===== config.mk =====
export PLATFORM = asap7
export DESIGN_NAME = gmii_tx_framer
export DESIGN_NICKNAME = d
export VERILOG_FILES = /design/src/rtl/eth_pkg.sv /design/src/rtl/crc32_d8.sv /design/src/rtl/gmii_tx_framer.sv
export SDC_FILE = /design/constraint.sdc
export NUM_CORES = 1
export LEC_CHECK = 0
export ABC_AREA = 1
export BUFFER_PORTS_ARGS = -buffer_cell BUFx2_ASAP7_75t_R
export CORE_ASPECT_RATIO = 1.4
export CORE_MARGIN = 1
export CORE_UTILIZATION = 64
export CORNER = BC
export CTS_CLUSTER_SIZE = 10
export DETAILED_ROUTE_END_ITERATION = 8
export HOLD_SLACK_MARGIN = 12.0
export PLACE_DENSITY = 0.85
export SYNTH_ARGS = -nofsm -noshare
export SYNTH_HDL_FRONTEND = slang
export SYNTH_SLANG_ARGS = --single-unit

===== constraint.sdc =====
# times in ps, capacitances in fF
create_clock -name gmii_tx_clk -period 400 [get_ports gmii_tx_clk]
set_input_delay 20 -clock gmii_tx_clk [delete_from_list [all_inputs] [get_ports gmii_tx_clk]]
set_output_delay 20 -clock gmii_tx_clk [all_outputs]
set_load 1 [all_outputs]

===== src/rtl/eth_pkg.sv =====
// ---------------------------------------------------------------------------
// eth_pkg
// Shared Ethernet constants for the GMII transmit path.
//   ETH_PREAMBLE / ETH_SFD   : line bytes sent ahead of every frame
//   CRC32_INIT               : CRC register value at the start of a frame
//   CRC32_RESIDUE            : register value after running payload + FCS
//   CRC32_POLY_REFL          : 0x04C11DB7 bit-reversed for LSB-first update
//   tx_state_t               : TX framer state encoding
// ---------------------------------------------------------------------------
package eth_pkg;

  localparam logic [7:0]  ETH_PREAMBLE    = 8'h55;
  localparam logic [7:0]  ETH_SFD         = 8'hD5;
  localparam logic [31:0] CRC32_INIT      = 32'hFFFFFFFF;
  localparam logic [31:0] CRC32_RESIDUE   = 32'hDEBB20E3;
  localparam logic [31:0] CRC32_POLY_REFL = 32'hEDB88320;

  typedef enum logic [2:0] {
    TX_IDLE,
    TX_PRE,
    TX_SFD,
    TX_DATA,
    TX_PAD,
    TX_FCS,
    TX_IFG
  } tx_state_t;

endpackage


===== src/rtl/crc32_d8.sv =====
// ---------------------------------------------------------------------------
// crc32_d8
// Combinational next-state function of the Ethernet CRC-32, one byte per
// call, reflected (LSB-first) form. The CRC register lives in the caller.
//   crc_in  [31:0] : current CRC register
//   data    [7:0]  : byte to absorb
//   crc_out [31:0] : CRC register after absorbing data
// ---------------------------------------------------------------------------
module crc32_d8
  import eth_pkg::*;
(
  input  logic [31:0] crc_in,
  input  logic [7:0]  data,
  output logic [31:0] crc_out
);

  // Fold the byte into the low bits, then shift out eight bits, applying
  // the reflected polynomial whenever a one falls off the bottom.
  always_comb begin
    logic [31:0] c;
    c = crc_in ^ {24'h000000, data};
    for (int i = 0; i < 8; i++) begin
      if (c[0]) c = (c >> 1) ^ CRC32_POLY_REFL;
      else      c = c >> 1;
    end
    crc_out = c;
  end

endmodule


===== src/rtl/gmii_tx_framer.sv =====
// ---------------------------------------------------------------------------
// gmii_tx_framer
// Turns a valid/ready/last byte stream into a complete GMII frame:
// preamble, SFD, payload, zero pad up to MIN_FRAME, CRC-32 FCS, then an
// enforced inter-frame gap of IFG_BYTES idle cycles.
//   gmii_tx_clk        : transmit clock, all logic on the rising edge
//   rst_n              : asynchronous active-low reset
//   s_tvalid/s_tdata/s_tlast/s_tready : upstream byte stream
//   gmii_tx_en/gmii_txd: registered GMII outputs to the RGMII stage
//   busy               : high whenever the framer is not idle
//   underrun           : one-cycle pulse when upstream starves mid-payload
// The state register names the byte being produced for the NEXT cycle, so
// DATA is entered while the SFD is still being prepared and s_tready can
// accept payload byte 0 in the same cycle the SFD is on the wire.
// ---------------------------------------------------------------------------
module gmii_tx_framer
  import eth_pkg::*;
#(
  parameter int PREAMBLE_LEN = 7,
  parameter int MIN_FRAME    = 60,
  parameter int IFG_BYTES    = 12
)(
  input  logic       gmii_tx_clk,
  input  logic       rst_n,
  input  logic       s_tvalid,
  input  logic [7:0] s_tdata,
  input  logic       s_tlast,
  output logic       s_tready,
  output logic       gmii_tx_en,
  output logic [7:0] gmii_txd,
  output logic       busy,
  output logic       underrun
);

  localparam logic [10:0] MIN_CNT  = 11'(MIN_FRAME);
  localparam logic [7:0]  PRE_LAST = 8'(PREAMBLE_LEN - 1);
  localparam logic [7:0]  IFG_LAST = 8'(IFG_BYTES - 1);

  tx_state_t   state;
  logic [10:0] byte_cnt;
  logic [10:0] byte_cnt_inc;
  logic [7:0]  step_cnt;
  logic [31:0] crc;
  logic [31:0] crc_next;
  logic [7:0]  crc_data;
  logic [31:0] fcs_word;

  assign s_tready = (state == TX_DATA);

  // Pad bytes are zero, so the CRC input only follows s_tdata in DATA.
  assign crc_data = (state == TX_DATA) ? s_tdata : 8'h00;

  // Saturating payload count: only the pad decision depends on it.
  assign byte_cnt_inc = (byte_cnt == 11'h7FF) ? byte_cnt : byte_cnt + 11'd1;

  // FCS is the inverted register, least-significant byte first.
  assign fcs_word = ~crc >> {step_cnt[1:0], 3'b000};

  crc32_d8 u_crc (
    .crc_in  (crc),
    .data    (crc_data),
    .crc_out (crc_next)
  );

  // Framer FSM with every output registered.
  always_ff @(posedge gmii_tx_clk or negedge rst_n) begin
    if (!rst_n) begin
      state      <= TX_IDLE;
      gmii_tx_en <= 1'b0;
      gmii_txd   <= 8'h00;
      busy       <= 1'b0;
      underrun   <= 1'b0;
      byte_cnt   <= 11'd0;
      step_cnt   <= 8'd0;
      crc        <= CRC32_INIT;
    end else begin
      underrun <= 1'b0;
      case (state)
        TX_IDLE: begin
          gmii_tx_en <= 1'b0;
          gmii_txd   <= 8'h00;
          busy       <= 1'b0;
          if (s_tvalid) begin
            gmii_tx_en <= 1'b1;
            gmii_txd   <= ETH_PREAMBLE;
            busy       <= 1'b1;
            step_cnt   <= 8'd1;
            state      <= (PRE_LAST == 8'd0) ? TX_SFD : TX_PRE;
          end
        end
        TX_PRE: begin
          gmii_tx_en <= 1'b1;
          gmii_txd   <= ETH_PREAMBLE;
          if (step_cnt == PRE_LAST) state <= TX_SFD;
          else                      step_cnt <= step_cnt + 8'd1;
        end
        TX_SFD: begin
          gmii_tx_en <= 1'b1;
          gmii_txd   <= ETH_SFD;
          crc        <= CRC32_INIT;
          byte_cnt   <= 11'd0;
          state      <= TX_DATA;
        end
        TX_DATA: begin
          if (s_tvalid) begin
            gmii_tx_en <= 1'b1;
            gmii_txd   <= s_tdata;
            crc        <= crc_next;
            byte_cnt   <= byte_cnt_inc;
            if (s_tlast) begin
              step_cnt <= 8'd0;
              state    <= (byte_cnt_inc < MIN_CNT) ? TX_PAD : TX_FCS;
            end
          end else begin
            // Starved mid-payload: drop the frame without an FCS. The idle
            // cycle produced here already counts toward the gap.
            underrun   <= 1'b1;
            gmii_tx_en <= 1'b0;
            gmii_txd   <= 8'h00;
            step_cnt   <= 8'd1;
            state      <= TX_IFG;
          end
        end
        TX_PAD: begin
          gmii_tx_en <= 1'b1;
          gmii_txd   <= 8'h00;
          crc        <= crc_next;
          byte_cnt   <= byte_cnt_inc;
          if (byte_cnt_inc >= MIN_CNT) begin
            step_cnt <= 8'd0;
            state    <= TX_FCS;
          end
        end
        TX_FCS: begin
          gmii_tx_en <= 1'b1;
          gmii_txd   <= fcs_word[7:0];
          if (step_cnt == 8'd3) begin
            step_cnt <= 8'd0;
            state    <= TX_IFG;
          end else begin
            step_cnt <= step_cnt + 8'd1;
          end
        end
        TX_IFG: begin
          // step_cnt counts idle cycles already produced; the last one is
          // on the wire while the FSM sits in IDLE.
          gmii_tx_en <= 1'b0;
          gmii_txd   <= 8'h00;
          if (step_cnt == IFG_LAST) begin
            busy  <= 1'b0;
            state <= TX_IDLE;
          end else begin
            step_cnt <= step_cnt + 8'd1;
          end
        end
        default: begin
          gmii_tx_en <= 1'b0;
          gmii_txd   <= 8'h00;
          busy       <= 1'b0;
          state      <= TX_IDLE;
        end
      endcase
    end
  end

endmodule


===== asap7_excerpts/config.mk =====
# From asap7/config.mk (excerpt)
# The design's config.mk overrides what is set with ?=.
export DONT_USE_CELLS          = *x1p*_ASAP7* *xp*_ASAP7*
export DONT_USE_CELLS          += SDF* ICG*
export MIN_ROUTING_LAYER       ?= M2
export MIN_CLK_ROUTING_LAYER   ?= M4
export MAX_ROUTING_LAYER       ?= M7

===== asap7_excerpts/tech.lef =====
# From asap7/lef/asap7_tech_1x_201209.lef (excerpt)
LAYER M1
  TYPE ROUTING ;
  DIRECTION VERTICAL ;
  PITCH 0.036 ;
  WIDTH 0.018 ;
END M1
LAYER M2
  TYPE ROUTING ;
  DIRECTION HORIZONTAL ;
  WIDTH 0.018 ;
  PITCH 0.045 0.036 ;
END M2
LAYER M3
  TYPE ROUTING ;
  DIRECTION VERTICAL ;
  PITCH 0.036 ;
  WIDTH 0.018 ;
END M3
LAYER M4
  TYPE ROUTING ;
  DIRECTION HORIZONTAL ;
  PITCH 0.048 ;
  WIDTH 0.024 ;
END M4
LAYER M5
  TYPE ROUTING ;
  DIRECTION VERTICAL ;
  PITCH 0.048 ;
  WIDTH 0.024 ;
END M5
LAYER M6
  TYPE ROUTING ;
  DIRECTION HORIZONTAL ;
  PITCH 0.064 ;
  WIDTH 0.032 ;
END M6
LAYER M7
  TYPE ROUTING ;
  DIRECTION VERTICAL ;
  PITCH 0.064 ;
  WIDTH 0.032 ;
  TYPE ROUTING ;
  DIRECTION VERTICAL ;
END M7
# From asap7/lef/asap7sc7p5t_28_R_1x_220121a.lef (excerpt)
SITE asap7sc7p5t
  CLASS CORE ;
  SIZE 0.054 BY 0.270 ;
END asap7sc7p5t

===== asap7_excerpts/setRC.tcl =====
# From asap7/setRC.tcl (excerpt)
# kohm/um and fF/um, for estimates until the routed wires are extracted.
set_layer_rc -layer M2 -resistance 4.62311E-02 -capacitance 1.84542E-01
set_layer_rc -layer M3 -resistance 3.63251E-02 -capacitance 1.53955E-01
set_layer_rc -layer M4 -resistance 2.03083E-02 -capacitance 1.89434E-01
set_layer_rc -layer M5 -resistance 1.93005E-02 -capacitance 1.71593E-01
set_layer_rc -layer M6 -resistance 1.18619E-02 -capacitance 1.76146E-01
set_layer_rc -layer M7 -resistance 1.25311E-02 -capacitance 1.47030E-01
set_wire_rc -signal -resistance 3.23151E-02 -capacitance 1.73323E-01
set_wire_rc -clock -resistance 5.13971E-02 -capacitance 1.44549E-01

===== asap7_excerpts/cells.lib =====
/* Excerpt of the cell library that the flow read, with its values unchanged. Cells: for some kinds
   of gate, the type with the most instances after synthesis of run 1. It also covers part of the
   worst setup path after synthesis of run 1. Delay tables are given for some arcs of that path, cut
   to the rows and columns near its slews and loads. Further tables are examples, with their first
   few index points only. All files have the units and conditions of the first. Other cells,
   attributes and tables are omitted. */
/* asap7/lib/NLDM/asap7sc7p5t_INVBUF_RVT_FF_nldm_220122.lib.gz */
library (asap7sc7p5t_INVBUF_RVT_FF_nldm_211120) {
  delay_model : table_lookup;
  capacitive_load_unit (1,ff);
  leakage_power_unit : "1pW";
  time_unit : "1ps";
  voltage_unit : "1V";
  input_threshold_pct_fall : 50;
  input_threshold_pct_rise : 50;
  nom_temperature : 0;
  nom_voltage : 0.77;
  output_threshold_pct_fall : 50;
  output_threshold_pct_rise : 50;
  slew_lower_threshold_pct_fall : 10;
  slew_lower_threshold_pct_rise : 10;
  slew_upper_threshold_pct_fall : 90;
  slew_upper_threshold_pct_rise : 90;
  operating_conditions (PVT_0P77V_0C) {
    process : 1;
    temperature : 0;
    voltage : 0.77;
  }
  lu_table_template (delay_template_7x7_x1) {
    variable_1 : input_net_transition;
    variable_2 : total_output_net_capacitance;
  }
  cell (BUFx3_ASAP7_75t_R) {
    area : 0.08748;
    pin (Y) {
      direction : output;
      function : "A";
      timing () {
        related_pin : "A";
        timing_sense : positive_unate;
        timing_type : combinational;
        cell_rise (delay_template_7x7_x1) {
          index_1 ("5, 10, 20");
          index_2 ("5.76, 11.52, 23.04");
          values ( \
            "16.1685, 21.4832, 31.7658", \
            "17.6644, 22.9715, 33.2555", \
            "20.3944, 25.6585, 35.9459" \
          );
        }
      }
    }
    pin (A) {
      direction : input;
      capacitance : 0.693513;
      rise_capacitance : 0.693366;
      fall_capacitance : 0.693513;
    }
  }
  cell (INVx1_ASAP7_75t_R) {
    area : 0.04374;
    leakage_power () {
      value : 32.6162;
    }
    pin (Y) {
      direction : output;
      function : "!A";
    }
    pin (A) {
      direction : input;
      capacitance : 0.683716;
      rise_capacitance : 0.683678;
      fall_capacitance : 0.683716;
    }
  }
  cell (INVx3_ASAP7_75t_R) {
    area : 0.0729;
    pin (Y) {
      direction : output;
      function : "!A";
      timing () {
        related_pin : "A";
        timing_sense : negative_unate;
        timing_type : combinational;
        cell_fall (delay_template_7x7_x1) {
          index_1 ("10, 20, 40");
          index_2 ("2.88, 5.76, 11.52");
          values ( \
            "6.47355, 8.99894, 13.435", \
            "8.23703, 11.5694, 16.7122", \
            "10.3766, 14.8628, 21.7159" \
          );
        }
      }
    }
    pin (A) {
      direction : input;
      capacitance : 1.95945;
      rise_capacitance : 1.95867;
      fall_capacitance : 1.95945;
    }
  }
}
/* asap7/lib/NLDM/asap7sc7p5t_OA_RVT_FF_nldm_211120.lib.gz */
library (asap7sc7p5t_OA_RVT_FF_nldm_211120) {
  lu_table_template (delay_template_7x7_x1) {
    variable_1 : input_net_transition;
    variable_2 : total_output_net_capacitance;
  }
  cell (OAI21x1_ASAP7_75t_R) {
    area : 0.11664;
    pin (Y) {
      direction : output;
      function : "(!A1 * !A2) + (!B)";
      timing () {
        related_pin : "A2";
        timing_sense : negative_unate;
        timing_type : combinational;
        cell_rise (delay_template_7x7_x1) {
          index_1 ("10, 20");
          index_2 ("0.72, 1.44");
          values ( \
            "8.79694, 10.7015", \
            "10.6223, 12.7978" \
          );
        }
      }
    }
    pin (A1) {
      direction : input;
      capacitance : 1.23921;
      rise_capacitance : 1.23921;
      fall_capacitance : 1.22492;
    }
    pin (A2) {
      direction : input;
      capacitance : 1.07892;
      rise_capacitance : 1.07761;
      fall_capacitance : 1.07892;
    }
    pin (B) {
      direction : input;
      capacitance : 1.37889;
      rise_capacitance : 1.37827;
      fall_capacitance : 1.37889;
    }
  }
}
/* asap7/lib/NLDM/asap7sc7p5t_SIMPLE_RVT_FF_nldm_211120.lib.gz */
library (asap7sc7p5t_SIMPLE_RVT_FF_nldm_250407) {
  lu_table_template (delay_template_7x7) {
    variable_1 : input_net_transition;
    variable_2 : total_output_net_capacitance;
  }
  power_lut_template (power_template_7x7) {
    variable_1 : input_transition_time;
    variable_2 : total_output_net_capacitance;
  }
  cell (NAND2x1_ASAP7_75t_R) {
    area : 0.08748;
    cell_leakage_power : 73.0228;
    leakage_power () {
      value : 73.0228;
    }
    pin (Y) {
      direction : output;
      function : "(!A) + (!B)";
    }
    pin (A) {
      direction : input;
      capacitance : 1.07898;
      rise_capacitance : 1.07898;
      fall_capacitance : 1.04531;
    }
    pin (B) {
      direction : input;
      capacitance : 1.08055;
      rise_capacitance : 1.07894;
      fall_capacitance : 1.08055;
    }
  }
  cell (NAND3x1_ASAP7_75t_R) {
    area : 0.16038;
    pin (Y) {
      direction : output;
      function : "(!A) + (!B) + (!C)";
      timing () {
        related_pin : "A";
        timing_sense : negative_unate;
        timing_type : combinational;
        cell_fall (delay_template_7x7) {
          index_1 ("20, 40, 80");
          index_2 ("5.76, 11.52");
          values ( \
            "19.8334, 31.2223", \
            "24.8583, 37.1182", \
            "31.1551, 47.0153" \
          );
        }
      }
    }
    pin (A) {
      direction : input;
      capacitance : 1.42068;
      rise_capacitance : 1.41627;
      fall_capacitance : 1.42068;
    }
    pin (B) {
      direction : input;
      capacitance : 1.38196;
      rise_capacitance : 1.38196;
      fall_capacitance : 1.33708;
    }
    pin (C) {
      direction : input;
      capacitance : 1.33341;
      rise_capacitance : 1.33341;
      fall_capacitance : 1.28371;
    }
  }
  cell (XOR2x2_ASAP7_75t_R) {
    area : 0.16038;
    cell_leakage_power : 157.72;
    leakage_power () {
      value : 157.72;
    }
    pin (Y) {
      direction : output;
      function : "(A * !B) + (!A * B)";
      internal_power () {
        related_pin : "B";
        rise_power (power_template_7x7) {
          index_1 ("5, 10, 20");
          index_2 ("1.44, 2.88");
          values ( \
            "1.3127, 1.32641", \
            "1.30027, 1.31675", \
            "1.29323, 1.30869" \
          );
        }
      }
    }
    pin (A) {
      direction : input;
      capacitance : 0.995826;
      rise_capacitance : 0.918719;
      fall_capacitance : 0.995826;
    }
    pin (B) {
      direction : input;
      capacitance : 1.08174;
      rise_capacitance : 1.08174;
      fall_capacitance : 1.0752;
    }
  }
}
/* asap7/lib/NLDM/asap7sc7p5t_SEQ_RVT_FF_nldm_220123.lib */
library (asap7sc7p5t_SEQ_RVT_FF_nldm_220123) {
  power_lut_template (passive_power_template_7x1) {
    variable_1 : input_transition_time;
  }
  cell (DFFASRHQNx1_ASAP7_75t_R) {
    area : 0.37908;
    leakage_power () {
      value : 190.671;
    }
    pin (QN) {
      direction : output;
      function : "IQN";
    }
    pin (CLK) {
      direction : input;
      capacitance : 0.503152;
      rise_capacitance : 0.503152;
      fall_capacitance : 0.502958;
      internal_power () {
        when : "(!D * !RESETN * !SETN * !QN)";
        rise_power (passive_power_template_7x1) {
          index_1 ("5, 10, 20");
          values ( \
            "0.3345, 0.32966, 0.324972" \
          );
        }
      }
    }
    pin (D) {
      direction : input;
      capacitance : 0.623429;
      rise_capacitance : 0.623429;
      fall_capacitance : 0.620511;
    }
    pin (RESETN) {
      direction : input;
      capacitance : 0.802909;
      rise_capacitance : 0.802909;
      fall_capacitance : 0.800303;
    }
    pin (SETN) {
      direction : input;
      capacitance : 1.16446;
      rise_capacitance : 1.16211;
      fall_capacitance : 1.16446;
    }
    ff (IQN,IQNN) {
      clear : "!SETN";
      clocked_on : "CLK";
      next_state : "!D";
      preset : "!RESETN";
    }
  }
}

After elaboration in Yosys (flattened, before gate mapping)

Index checks and enable logic that the tools add are counted.

$add $sub $neg: 2
Magnitude comparators: 2
Equality and inequality tests: 19
Shifts and indexed selects: 1
Muxes and demuxes: 40
Bitwise operators: 11
Reductions and logical operators: 10

Operators with widths:

| kind                                                                                 | count |
|---|---|
| 32-bit 2-to-1 mux                                                                    | 9 |
| 13-bit NOT with 14-bit output                                                        | 8 |
| 32-bit one-hot mux with 3 select lines                                               | 1 |
| 8-bit 2-to-1 mux                                                                     | 9 |
| 8-bit one-hot mux with 6 select lines                                                | 1 |
| 8-bit one-hot mux with 5 select lines                                                | 1 |
| 11-bit one-hot mux with 3 select lines                                               | 1 |
| 32-bit NOT                                                                           | 1 |
| 32-bit by 5-bit right shift with 8-bit output                                        | 1 |
| 32-bit by 8-bit bitwise XOR with 32-bit output                                       | 1 |
| 11-bit 2-to-1 mux                                                                    | 2 |
| 3-bit 2-to-1 mux                                                                     | 7 |
| 3-bit one-hot mux with 7 select lines                                                | 1 |
| 2-bit inequality test, second input constant                                         | 8 |
| 6-bit AND reduction                                                                  | 2 |
| 11-bit by 1-bit adder with 11-bit output, second input constant                      | 1 |
| 11-bit == test, second input constant                                                | 1 |
| 11-bit by 6-bit greater-or-equal comparator with 1-bit output, second input constant | 1 |
| 11-bit by 6-bit < comparator with 1-bit output, second input constant                | 1 |
| 3-bit == test, second input constant                                                 | 3 |
| 8-bit by 1-bit adder with 8-bit output, second input constant                        | 1 |
| 8-bit by 2-bit == test with 1-bit output, second input constant                      | 1 |
| 8-bit by 3-bit == test with 1-bit output, second input constant                      | 1 |
| 8-bit by 4-bit == test with 1-bit output, second input constant                      | 1 |
| other kinds (15)                                                                     | 21 |

Bits in registers: 65
Bits of input ports: 12
Output and inout port bits: 12

Longest topological paths before layout

Gate-level depths: netlist of run 1.

Depth after elaboration: 21
Gate-level depth with buffers: 12
Mapped depth without buffers: 12

Cells and area by module

From an unflattened synthesis of run 1, not the netlist that was laid out.

Cell total of the unflattened synthesis: 522
Area total of the unflattened synthesis: 72.871 um2

Modules (own cells, without submodules):

| module         | times used | cells each | area each (um2) | seq. area each (um2) |
|---|---|---|---|---|
| gmii_tx_framer | 1          | 388        | 55.010          | 24.640 |
| crc32_d8       | 1          | 134        | 17.860          | 0.000 |

Worst setup path before layout of run 1

No wires, ideal clock.

Path kind: register -> register
Start point: register byte_cnt[1]
End point: register step_cnt[2]
Library setup time: 15.4 ps
Arrival: 244.4 ps
Path slack: 140.2 ps
Cell stages (with the launch flop): 13
Path buffers: 1
Period minus slack after synthesis: 259.8 ps
Path through: DFFASRHQNx1 NOR2x1 AND2x2 NAND2x1 NOR2x1 NAND2x1 BUFx3 OAI21x1 AOI21x1 NAND3x1 NAND2x1 INVx3 OAI21x1

Word-level cells in the longest chain between the ends: 5
Elaborated cells between the ends (all ways): 6
Those cells by class: add/sub (1); order compare (1); eq/ne (2); mux (1); reduce/logical (1)

Ends and longest elaborated chain:

| item                                                                       | line                  | source |
|---|---|---|
| from (decl)                                                                | gmii_tx_framer.sv:40  | `logic [10:0] byte_cnt;` |
| from (signal assigned)                                                     | gmii_tx_framer.sv:109 | `byte_cnt <= byte_cnt_inc;` |
| from (signal assigned)                                                     | gmii_tx_framer.sv:128 | `byte_cnt <= byte_cnt_inc;` |
| 11-bit by 1-bit adder with 11-bit output or 11-bit == test (tied branches) | gmii_tx_framer.sv:54  | `assign byte_cnt_inc = (byte_cnt == 11'h7FF) ? byte_cnt : byte_cnt + 11'd1;` |
| 11-bit 2-to-1 mux *                                                        | gmii_tx_framer.sv:54  |  |
| 11-bit by 6-bit greater-or-equal comparator with 1-bit output *            | gmii_tx_framer.sv:129 | `if (byte_cnt_inc >= MIN_CNT) begin` |
| 2-bit inequality test (no source line) *                                   | -                     |  |
| 6-bit AND reduction (no source line) *                                     | -                     |  |
| to (signal assigned)                                                       | gmii_tx_framer.sv:95  | `else step_cnt <= step_cnt + 8'd1;` |
| to (signal assigned)                                                       | gmii_tx_framer.sv:141 | `step_cnt <= step_cnt + 8'd1;` |
| to (signal assigned)                                                       | gmii_tx_framer.sv:153 | `step_cnt <= step_cnt + 8'd1;` |
| to (decl)                                                                  | gmii_tx_framer.sv:42  | `logic [7:0] step_cnt;` |

Every way passes the cells marked *; elsewhere a longest branch is shown, timed or not.
A chain may end at the register's enable or synchronous reset.

Final worst setup path of run 1

Start point: register state[0]
End point: register crc[1]

Word-level cells in the longest chain between the ends: 14
Elaborated cells between the ends (all ways): 19
Those cells by class: eq/ne (4); mux (11); bitwise (2); reduce/logical (2)

Ends and longest elaborated chain:

| item                                           | line                                       | source |
|---|---|---|
| from (decl)                                    | gmii_tx_framer.sv:39                       | `tx_state_t state;` |
| from (signal assigned)                         | gmii_tx_framer.sv:88                       | `state <= (PRE_LAST == 8'd0) ? TX_SFD : TX_PRE;` |
| from (signal assigned)                         | gmii_tx_framer.sv:112                      | `state <= (byte_cnt_inc < MIN_CNT) ? TX_PAD : TX_FCS;` |
| 3-bit by 2-bit == test with 1-bit output       | gmii_tx_framer.sv:51, gmii_tx_framer.sv:78 |  |
| 8-bit 2-to-1 mux                               | gmii_tx_framer.sv:51                       | `assign crc_data = (state == TX_DATA) ? s_tdata : 8'h00;` |
| 32-bit by 8-bit bitwise XOR with 32-bit output | crc32_d8.sv:21                             | `c = crc_in ^ {24'h000000, data};` |
| 32-bit 2-to-1 mux (3 in a row)                 | crc32_d8.sv:23                             | `if (c[0]) c = (c >> 1) ^ CRC32_POLY_REFL;` |
| 13-bit NOT with 14-bit output (no source line) | -                                          |  |
| 32-bit 2-to-1 mux (5 in a row)                 | crc32_d8.sv:23                             |  |
| 32-bit 2-to-1 mux                              | gmii_tx_framer.sv:105                      | `if (s_tvalid) begin` |
| 32-bit one-hot mux with 3 select lines         | gmii_tx_framer.sv:78                       | `case (state)` |
| to (signal assigned)                           | gmii_tx_framer.sv:108                      | `crc <= crc_next;` |
| to (signal assigned)                           | gmii_tx_framer.sv:127                      | `crc <= crc_next;` |
| to (decl)                                      | gmii_tx_framer.sv:43                       | `logic [31:0] crc;` |

Parallel ways exist; a longest one is shown, timed or not. The select of a mux whose other input is x is not followed.

Use of the excerpt's cells after synthesis of run 1

Instances and area:

| library cell                  | count | total area (um2) |
|---|---|---|
| INVx1                         | 82    | 3.587 |
| DFFASRHQNx1                   | 65    | 24.640 |
| XOR2x2                        | 49    | 7.859 |
| NAND2x1                       | 42    | 3.674 |
| OAI21x1                       | 16    | 1.866 |
| NAND3x1                       | 7     | 1.123 |
| BUFx3                         | 3     | 0.262 |
| INVx3                         | 1     | 0.073 |
| types not in the excerpt (27) | 236   | 24.494 |
| total                         | 501   | 67.578 |

Worst setup path after synthesis of run 1, arc by arc

No wires, ideal clock.

Path kind: register -> register
Clock arrival at the launching flip-flop: 0.0 ps

Arcs:

| library cell | pins      | edges        | input transition (ps) | load (fF) | arc delay (ps) |
|---|---|---|---|---|---|
| DFFASRHQNx1  | CLK -> QN | rise -> rise | 0.0                   | 2.94      | 45.0 |
| NOR2x1       | B -> Y    | rise -> fall | 27.8                  | 2.21      | 15.1 |
| AND2x2       | A -> Y    | fall -> fall | 17.7                  | 1.76      | 19.6 |
| NAND2x1      | B -> Y    | fall -> rise | 8.2                   | 2.63      | 12.6 |
| NOR2x1       | B -> Y    | rise -> fall | 22.7                  | 2.87      | 16.2 |
| NAND2x1      | B -> Y    | fall -> rise | 19.4                  | 2.07      | 14.6 |
| BUFx3        | A -> Y    | rise -> rise | 17.6                  | 8.89      | 22.6 |
| OAI21x1      | B -> Y    | rise -> fall | 20.9                  | 1.24      | 11.3 |
| AOI21x1      | A1 -> Y   | fall -> rise | 13.6                  | 3.58      | 16.5 |
| NAND3x1      | A -> Y    | rise -> fall | 26.9                  | 5.77      | 21.6 |
| NAND2x1      | B -> Y    | fall -> rise | 33.2                  | 4.90      | 27.0 |
| INVx3        | A -> Y    | rise -> fall | 35.9                  | 4.80      | 12.8 |
| OAI21x1      | A2 -> Y   | fall -> rise | 15.8                  | 0.62      | 9.6 |

Arrival: 244.4 ps
Data required time: 384.6 ps
Path slack: 140.2 ps

==> impl_metrics.ini, run 1 <==
[run_status]
status = complete, no violations

[drt]
drt_iter0_drc = 107
wl_m2_um = 403
via_count = 4796
drc_errors = 0
wl_per_cell_um = 1.95
drt_first_pass_iters = 4
dr_wl_m4_um = 128
drt_wl_total_mm = 1.37
ant_nets = 0
wl_m3_um = 785
avgViaCountPerCell = 6.83

[setup_path]
slowest_stage = DFFASRHQNx1
startpoint_type = flop
cpPeakStageDelay_ps = 67
worstPathArrival_ps = 352
critical_path_class = reg -> reg
cp_common_cell = INVx1
crit_path_end_kind = flop
critPathLaunch = state[0]
path_max_fanout = 17
cp.required_ps = 432
crit_chain = NOR2x2 -> AND3x1 -> INVx1 -> AND2x2 -> INVx1 -> BUFx3 -> AOI22x1
worstReg2RegStart = state[0]

[clock_tree]
cts.sinks = 65
clk_latency_ps = 47
path_clk_slew_ps = 16
cts_tree = built
cts_buffers = 9
htree_levels = 3
root_buffer = BUFx4
cts_max_path_buffers = 2

[timing]
setup_tns_ps = 0
maxSlewViolCount = 0
rsz0062_at_grt = false
relSlewSlack_pct = 12.8
fmax_ghz = 3.12
setup_violations = 0
finalHoldViolations = 0
fin_skew_ps = 3.22
finalCritPeriodShare_pct = 80.0
tightest_slew_ps = 279
period_needed_ps = 320

[die]
die-area_um2 = 151
die_h_um = 14.2
rows = 44
initial_core_util_pct = 65.8
core_um2 = 103
chipWidth_um = 10.7
ios = 24

[layout]
antenna_cells = 0
area_growth_pct = 14.4
final_cell_count_no_fill = 702
final_area_um2 = 77.3
nets = 621
drive_gt1_share_pct = 28.7

[yosys]
yosys_warnings = 1
synth-seq-cells = 65
syn_inst = 501
synthFlopType = DFFASRHQNx1
ys_seq_area_share_pct = 36.5
netlist_top_cells_area = DFFASRHQNx1, XOR2x2, NAND2x1
ys_top_cells_by_count = INVx1, DFFASRHQNx1, XOR2x2, NAND2x1, AO21x1
yosys.area.top_type = DFFASRHQNx1
netlist.area_leader.share_pct = 36.5
synth.most_common_cell = INVx1
syn_area_um2 = 67.6
yosysUniqueCellTypes = 35
syn_area_per_cell_um2 = 0.135
postSynth.asyncResetShare_pct = 100

[flow_run]
max-cap-violations = 0

[global_routing]
grt_pass1_wl_mm = 2.17
grt.overflow.total = 0
grt.total_usage_pct = 11.5
grt_max_degree = 66
grt_pass1_vias = 4547

[placement]
dpl.cell_count = 665
placed_area_um2 = 73.7
port_buffers = 23
dp_hpwl_mm = 1.02
place_congestion = 0.609

[worst_hold_path]
worst_hold_path_type = in -> async
final timing paths:
path                                     to  cells past startpoint  slack, ps
worst max-delay path                 crc[1]                      7         80
min in group gmii_tx_clk        gmii_txd[0]                      4         15
worst min-delay path            step_cnt[6]                      1         11
max in group asynchronous           crc[22]                      1        269
worst max register to register       crc[1]                      7         80
worst min register to register       crc[7]                      1         41
per-layer routing:
layer	track usage [%]	part of all wire (%)	up-vias
M7	0	0	-
M1	-	-	1792
M6	0	0	0
M5	4.28	3.6	0
M4	2.23	9.4	54
M3	27.1	57	321
M2	21.8	29	2629
state kept, by name, summed over array words and instances, names as in the netlist:
| register | cells |
|---|---|
| busy | 1 |
| byte_cnt | 11 |
| crc | 32 |
| gmii_tx_en | 1 |
| gmii_txd | 8 |
| state | 3 |
| step_cnt | 8 |
| underrun | 1 |
cell families (layout without fill, tap and decap cells):
logic type      Yosys count  after routing  synth area share, %
simple gates            125            125                 17.3
xor+xnor                 56             56                 13.3
flops                    65             65                 36.5
buf+inv                 100            149                 7.49
other cells               1             65               0.0647
compound gates          154            154                 25.4
final cells by class:
class / count / area [um2]
clock buffers: 16 / 2.11
fillers: 509 / 25.3
inverters: 85 / 3.78
multi-input cells: 335 / 37.8
flip-flops and latches: 65 / 24.6
well taps: 88 / 2.57
tie cells: 65 / 2.84
repair buffers: 48 / 3.56
layout by cell type (no fill, tap or decap), types with 13 or more instances in the layout:
cell | netlist | layout
AND2x2 | 13 | 13
AND3x1 | 21 | 21
AO21x1 | 41 | 41
AOI21x1 | 26 | 26
AOI22x1 | 16 | 16
BUFx2 | 10 | 46
DFFASRHQNx1 | 65 | 65
INVx1 | 82 | 82
NAND2x1 | 42 | 42
NOR2x1 | 34 | 34
OA21x2 | 35 | 35
OAI21x1 | 16 | 16
TIEHIx1 | 1 | 65
XOR2x2 | 49 | 49
timing repair:
item,4_1_cts,5_1_grt
setup buffers,0,0
gates resized for setup,0,0
endpoints found under the hold margin,9,2
hold buffers,19,2
worst max-delay path: cells and delay by family (launching register included):
family | cells | cell delay, ps
AO/OA/AOI/OAI | 1 | 15
buffers and inverters | 3 | 107
flip-flops | 1 | 67
AND/OR/NAND/NOR | 3 | 105
through the flow:
step	hold slack, ps	setup slack (ps)	util, %
after floorplan	-5.79	140	-
after global placement	36.5	97.9	71.8
after detailed placement	35.8	88.9	71.8
after CTS	12.3	86.9	75.2
final	11.2	80.0	75.3
after global routing	13.8	75.3	75.3
Power of run 1 is not shown: default switching activity piles up to over one toggle a cycle in this logic, so the estimate is an artifact.
==> run 2, diff against run 1 <==
--- a/config.mk
+++ b/config.mk
@@ -9,12 +9,12 @@
 export BUFFER_PORTS_ARGS = -buffer_cell BUFx2_ASAP7_75t_R
 export CORE_ASPECT_RATIO = 1.4
 export CORE_MARGIN = 1
-export CORE_UTILIZATION = 64
+export CORE_UTILIZATION = 62
 export CORNER = BC
 export CTS_CLUSTER_SIZE = 10
 export DETAILED_ROUTE_END_ITERATION = 8
 export HOLD_SLACK_MARGIN = 12.0
-export PLACE_DENSITY = 0.85
+export PLACE_DENSITY = 0.82
 export SYNTH_ARGS = -nofsm -noshare
 export SYNTH_HDL_FRONTEND = slang
 export SYNTH_SLANG_ARGS = --single-unit
==> constraint.sdc (replaced) <==
# times in ps, capacitances in fF
create_clock -name gmii_tx_clk -period 310 [get_ports gmii_tx_clk]
set_input_delay 15.5 -clock gmii_tx_clk [delete_from_list [all_inputs] [get_ports gmii_tx_clk]]
set_output_delay 15.5 -clock gmii_tx_clk [all_outputs]
set_load 1 [all_outputs]
==> run 2 against run 1 <==
Effect of this change: register-to-register slack lost 58 ps; global-route usage shrank 0.053 points; design area grew 0.79%; cell count grew 2.0%; routed wire length grew 2.0%; die area grew 2.7%; via count grew 2.7%; critical path type unchanged; largest cell class unchanged; highest routed layer unchanged.
==> impl_metrics.ini, run 2 (same netlist as run 1, synthesis figures left out) <==
[run_status]
status = complete, no violations

[setup_path]
startpoint_type = flop
crit_path_end_kind = flop
slowest_stage = DFFASRHQNx1
crit_chain = NOR2x2 -> NAND3x1 -> XOR2x2 -> XOR2x2 -> XOR2x2 -> XOR2x1 -> INVx2 -> NAND2x1 -> AOI21x1
critical-path-top-delay-family = XOR/XNOR gates
cp_num_buf_inv = 1
cp_common_cell = XOR2x2
critical_path_class = reg -> reg
cpPeakStageDelay_ps = 63
path_max_fanout = 9
cp.required_ps = 343
worstPathArrival_ps = 321

[drt]
ant_nets = 0
drt_wl_total_mm = 1.39
wl_m3_um = 776
drt_first_pass_iters = 4
drt_iter0_drc = 145
via_count = 4924
drc_errors = 0
avgViaCountPerCell = 6.88
dr_wl_m4_um = 139
wl_m2_um = 434
wl_per_cell_um = 1.95

[layout]
drive_gt1_share_pct = 30.0
antenna_cells = 0
area_growth_pct = 15.3
largest_reg_flops = 32
nets = 633
mostFrequentLayoutCells = INVx1, DFFASRHQNx1, TIEHIx1
top_regs = crc x32, byte_cnt x11
final_common_cell = INVx1
largest-register = crc

[clock_tree]
path_clk_slew_ps = 17
cts_max_path_buffers = 2
clk_latency_ps = 48
root_buffer = BUFx4
cts_buffers = 9
cts_setup_buffers = 0
htree_levels = 3
cts.sinks = 65
cts_tree = built
cts_resized = 0

[placement]
place_ws_ps = 30.0
dp_hpwl_mm = 1.05
port_buffers = 23
place_congestion = 0.604

[worst_hold_path]
worst_hold_path_type = in -> reg

[global_routing]
grt.overflow.total = 0
grt_pass1_vias = 4434
grt_max_degree = 44
grt_pass1_wl_mm = 2.22
grt.total_usage_pct = 11.5

[die]
die_h_um = 14.4
rows = 45
chipWidth_um = 10.8
initial_core_util_pct = 63.6
ios = 24
die-area_um2 = 155
core_um2 = 106

[timing]
finalHoldViolations = 0
relSlewSlack_pct = 33.0
fmax_ghz = 3.47
setup_tns_ps = 0
setup_violations = 0
rsz0062_at_grt = false
tightest_slew_ps = 214
period_needed_ps = 288
maxSlewViolCount = 0
worst_slack_ps = 22.0
fin_skew_ps = 3.60
finalCritPeriodShare_pct = 92.9

[flow_run]
max-cap-violations = 0
[run 2: changes by cell type in the layout (fill, tap and decap cells not counted)]
cell    change
INVx4       +2
INVx3       +3
BUFx8       -2
BUFx12      -2
INVx5       +1
BUFx3      +10
[run 2: cell type report]
class | instances | area (um2)
clock buffer | 10 | 1.15
tie | 65 | 2.84
fill | 524 | 28.3
multi-input combinational | 335 | 37.8
clock inverter | 6 | 0.496
timing repair buffer | 60 | 4.58
tap | 90 | 2.62
sequential | 65 | 24.6
inverter | 85 | 3.78
[run 2: repair_timing]
action | 4_1_cts | 5_1_grt
hold buffers | 22 | 1
endpoints found under the hold margin | 18 | 4
endpoints found under the setup margin | 0 | 0
[run 2: path summary, 6_finish.rpt]
path | from | end | slack (ps) | cells after the start
setup / recovery | state[1] | crc[23] | 22 | 9
hold / removal | s_tdata[4] | gmii_txd[4] | 15 | 4
setup reg to reg | state[1] | crc[23] | 22 | 9
hold reg to reg | byte_cnt[9] | byte_cnt[9] | 41 | 1
max in group asynchronous | rst_n | crc[0] | 198 | 3
min in group asynchronous | rst_n | step_cnt[2] | 17 | 3
[run 2: stage by stage]
step	instances	hold WS (ps)	instance area [um2]	utilization, %
floorplan	565	-10.3	70.4	-
global placement	677	32.4	74.6	70.2
detailed placement	677	32.7	74.6	70.2
CTS	715	12.1	77.9	73.3
global route	716	13.3	77.9	73.3
finish	716	14.9	77.9	73.3
[run 2: worst reg2reg max path: cells and delay by family (launching register included)]
kind	cells	stage delay, ps
AND/OR/NAND/NOR	3	56
XOR/XNOR	4	136
buffers and inverters	1	11
AO/OA/AOI/OAI	1	8
flip-flops	1	63
[run 2: layer usage]
layer,up-vias,part of all wire [%],global-route usage [%]
M3,342,56,25.1
M1,1814,-,-
M4,41,10,2.07
M5,0,3.1,3.70
M2,2727,31,24.6
M6,0,0,0
M7,-,0,0
Power of run 2 is left out for the same reason.
==> run 3, diff against run 2 <==
--- a/config.mk
+++ b/config.mk
@@ -15,6 +15,9 @@
 export DETAILED_ROUTE_END_ITERATION = 8
 export HOLD_SLACK_MARGIN = 12.0
 export PLACE_DENSITY = 0.82
+export SLEW_MARGIN = 5
 export SYNTH_ARGS = -nofsm -noshare
 export SYNTH_HDL_FRONTEND = slang
+export SYNTH_HIERARCHICAL = 1
+export SYNTH_MINIMUM_KEEP_SIZE = 0
 export SYNTH_SLANG_ARGS = --single-unit
==> run 3 against run 2 <==
Effect of this change: cell count is 3.4% higher; via count up 3.8%; utilization is 1.3 points lower.
==> impl_metrics.ini, run 3 <==
[run_status]
status = complete, no violations

[setup_path]
worstPathArrival_ps = 334
worstReg2RegStart = state[2]
r2r-end = crc[25]
ff2ff_path_depth = 9
crit_chain = INVx1 -> NOR2x1 -> AND3x1 -> XOR2x2 -> XOR2x2 -> NAND2x1 -> NAND2x1 -> XOR2x2 -> OA22x2
cpPeakStageDelay_ps = 44
cp.required_ps = 343
slowest_stage = DFFASRHQNx1
path_max_fanout = 10
crit_path_end_kind = flop
crit_end = crc[25]
cp_common_cell = XOR2x2
critPathLaunch = state[2]
critical_path_class = reg -> reg
r2r_slack_ps = 9
startpoint_type = flop

[clock_tree]
cts.sinks = 65
path_clk_slew_ps = 17
cts_max_path_buffers = 2
cts_tree = built
htree_levels = 3
root_buffer = BUFx4
clk_latency_ps = 47
cts_resized = 0
cts_buffers = 9

[layout]
antenna_cells = 0
nets = 653
mostFrequentLayoutCells = INVx1, XOR2x2, DFFASRHQNx1, TIEHIx1, BUFx2
largest_reg_flops = 32
top_regs = crc x32, byte_cnt x11
final_common_cell = INVx1
area_growth_pct = 14.5
largest-register = crc
fin_util_pct = 72.1
drive_gt1_share_pct = 35.3

[timing]
finalCritPeriodShare_pct = 97.0
maxSlewViolCount = 0
finalHoldViolations = 0
period_needed_ps = 301
tightest_slew_ps = 155
fin_skew_ps = 3.45
setup_tns_ps = 0
fmax_ghz = 3.33
rsz0062_at_grt = false
relSlewSlack_pct = 51.5
setup_violations = 0

[yosys]
yosys_warnings = 33
netlist.area_leader.share_pct = 33.8
ys_seq_area_share_pct = 33.8
synthFlopType = DFFASRHQNx1
syn_inst = 522
ys_top_cells_by_count = INVx1, DFFASRHQNx1, XOR2x2, NAND2x1, OA22x2
syn_area_um2 = 72.9
postSynth.asyncResetShare_pct = 100
synth.most_common_cell = INVx1
yosys.area.top_type = DFFASRHQNx1
syn_area_per_cell_um2 = 0.140
yosysUniqueCellTypes = 39
netlist_top_cells_area = DFFASRHQNx1, XOR2x2, OA22x2
synth-seq-cells = 65

[global_routing]
grt_max_degree = 64
grt_pass1_vias = 4698
grt.overflow.total = 0
grt_pass1_wl_mm = 2.32
grt.total_usage_pct = 10.9

[drt]
via_count = 5112
ant_nets = 0
wl_per_cell_um = 1.95
avgViaCountPerCell = 6.91
drc_errors = 0
drt_first_pass_iters = 3
drt_iter0_drc = 121
drt_wl_total_mm = 1.44

[placement]
port_buffers = 23
dp_hpwl_mm = 1.09
place_congestion = 0.608

[die]
die-area_um2 = 165
ios = 24
chipWidth_um = 11.2
core_um2 = 116
initial_core_util_pct = 62.9
die_h_um = 14.8
rows = 47

[worst_hold_path]
worst_hold_path_type = in -> async

[flow_run]
max-cap-violations = 0
[run 3: cell count changes after synthesis, sizes merged, moves of 8 or more]
cell	delta
AO21	-15
OAI21	+11
OA21	-24
OA22	+33
XNOR2	+8
XOR2	+15
AOI22	-15
INV	+10
[run 3: worst min-delay path by stage]
stage / to / slack, ps / from
after floorplan: crc[0] / -10 / rst_n
after global placement: gmii_txd[5] / 33 / s_tdata[5]
after detailed placement: gmii_txd[5] / 32 / s_tdata[5]
after CTS: gmii_txd[6] / 12 / s_tdata[6]
after global routing: gmii_txd[7] / 12 / s_tdata[7]
final: step_cnt[7] / 12 / rst_n
[run 3: repair_timing]
item                                    4_1_cts  5_1_grt
endpoints found under the setup margin        0        0
setup buffers                                 0        0
endpoints found under the hold margin        76        0
hold buffers                                 26        0
[run 3: kinds of logic after synthesis]
family	Yosys count	synth area share, %
simple gates	114	15.4
xor+xnor	79	17.4
other cells	1	0.0600
compound gates	153	25.6
flops	65	33.8
buf+inv	110	7.74
[run 3: final cells by class]
cell class                 instances  area, um2
fill                             613       32.4
sequential                        65       24.6
timing repair buffer              59       4.51
multi-input combinational        346       42.5
clock buffer                      15       1.82
clock inverter                     1     0.0729
tap                               94       2.74
tie                               65       2.84
inverter                          95       4.29
[run 3: routing by layer]
metal	GRT usage, %	routed length [um]	share of wire (%)	up-vias
M6	0	0	0	0
M7	0	0	0	-
M3	26.0	847	59	304
M4	2.06	114	7.9	29
M1	-	-	-	1894
M5	2.43	22	1.5	0
M2	21.8	456	32	2885
[run 3: stage by stage]
step                      worst slack [ps]  area (um2)  cells  hold WS [ps]
final                                 9.31        83.5    740          12.3
after global routing                  1.35        83.5    740          12.2
after CTS                             12.2        83.5    740          12.5
after detailed placement              15.2        79.7    698          32.4
after global placement                19.5        79.7    698          32.8
after floorplan                       21.1        75.7    586         -10.3
[run 3: critical path: cells and delay by family (launching register included)]
kind,cells,cell delay [ps]
DFF,1,44
buffers and inverters,1,16
AOI/OAI and AO/OA,1,17
xor gates and xnor gates,3,112
and+or+nand+nor,4,95
Power of run 3 is left out for the same reason.
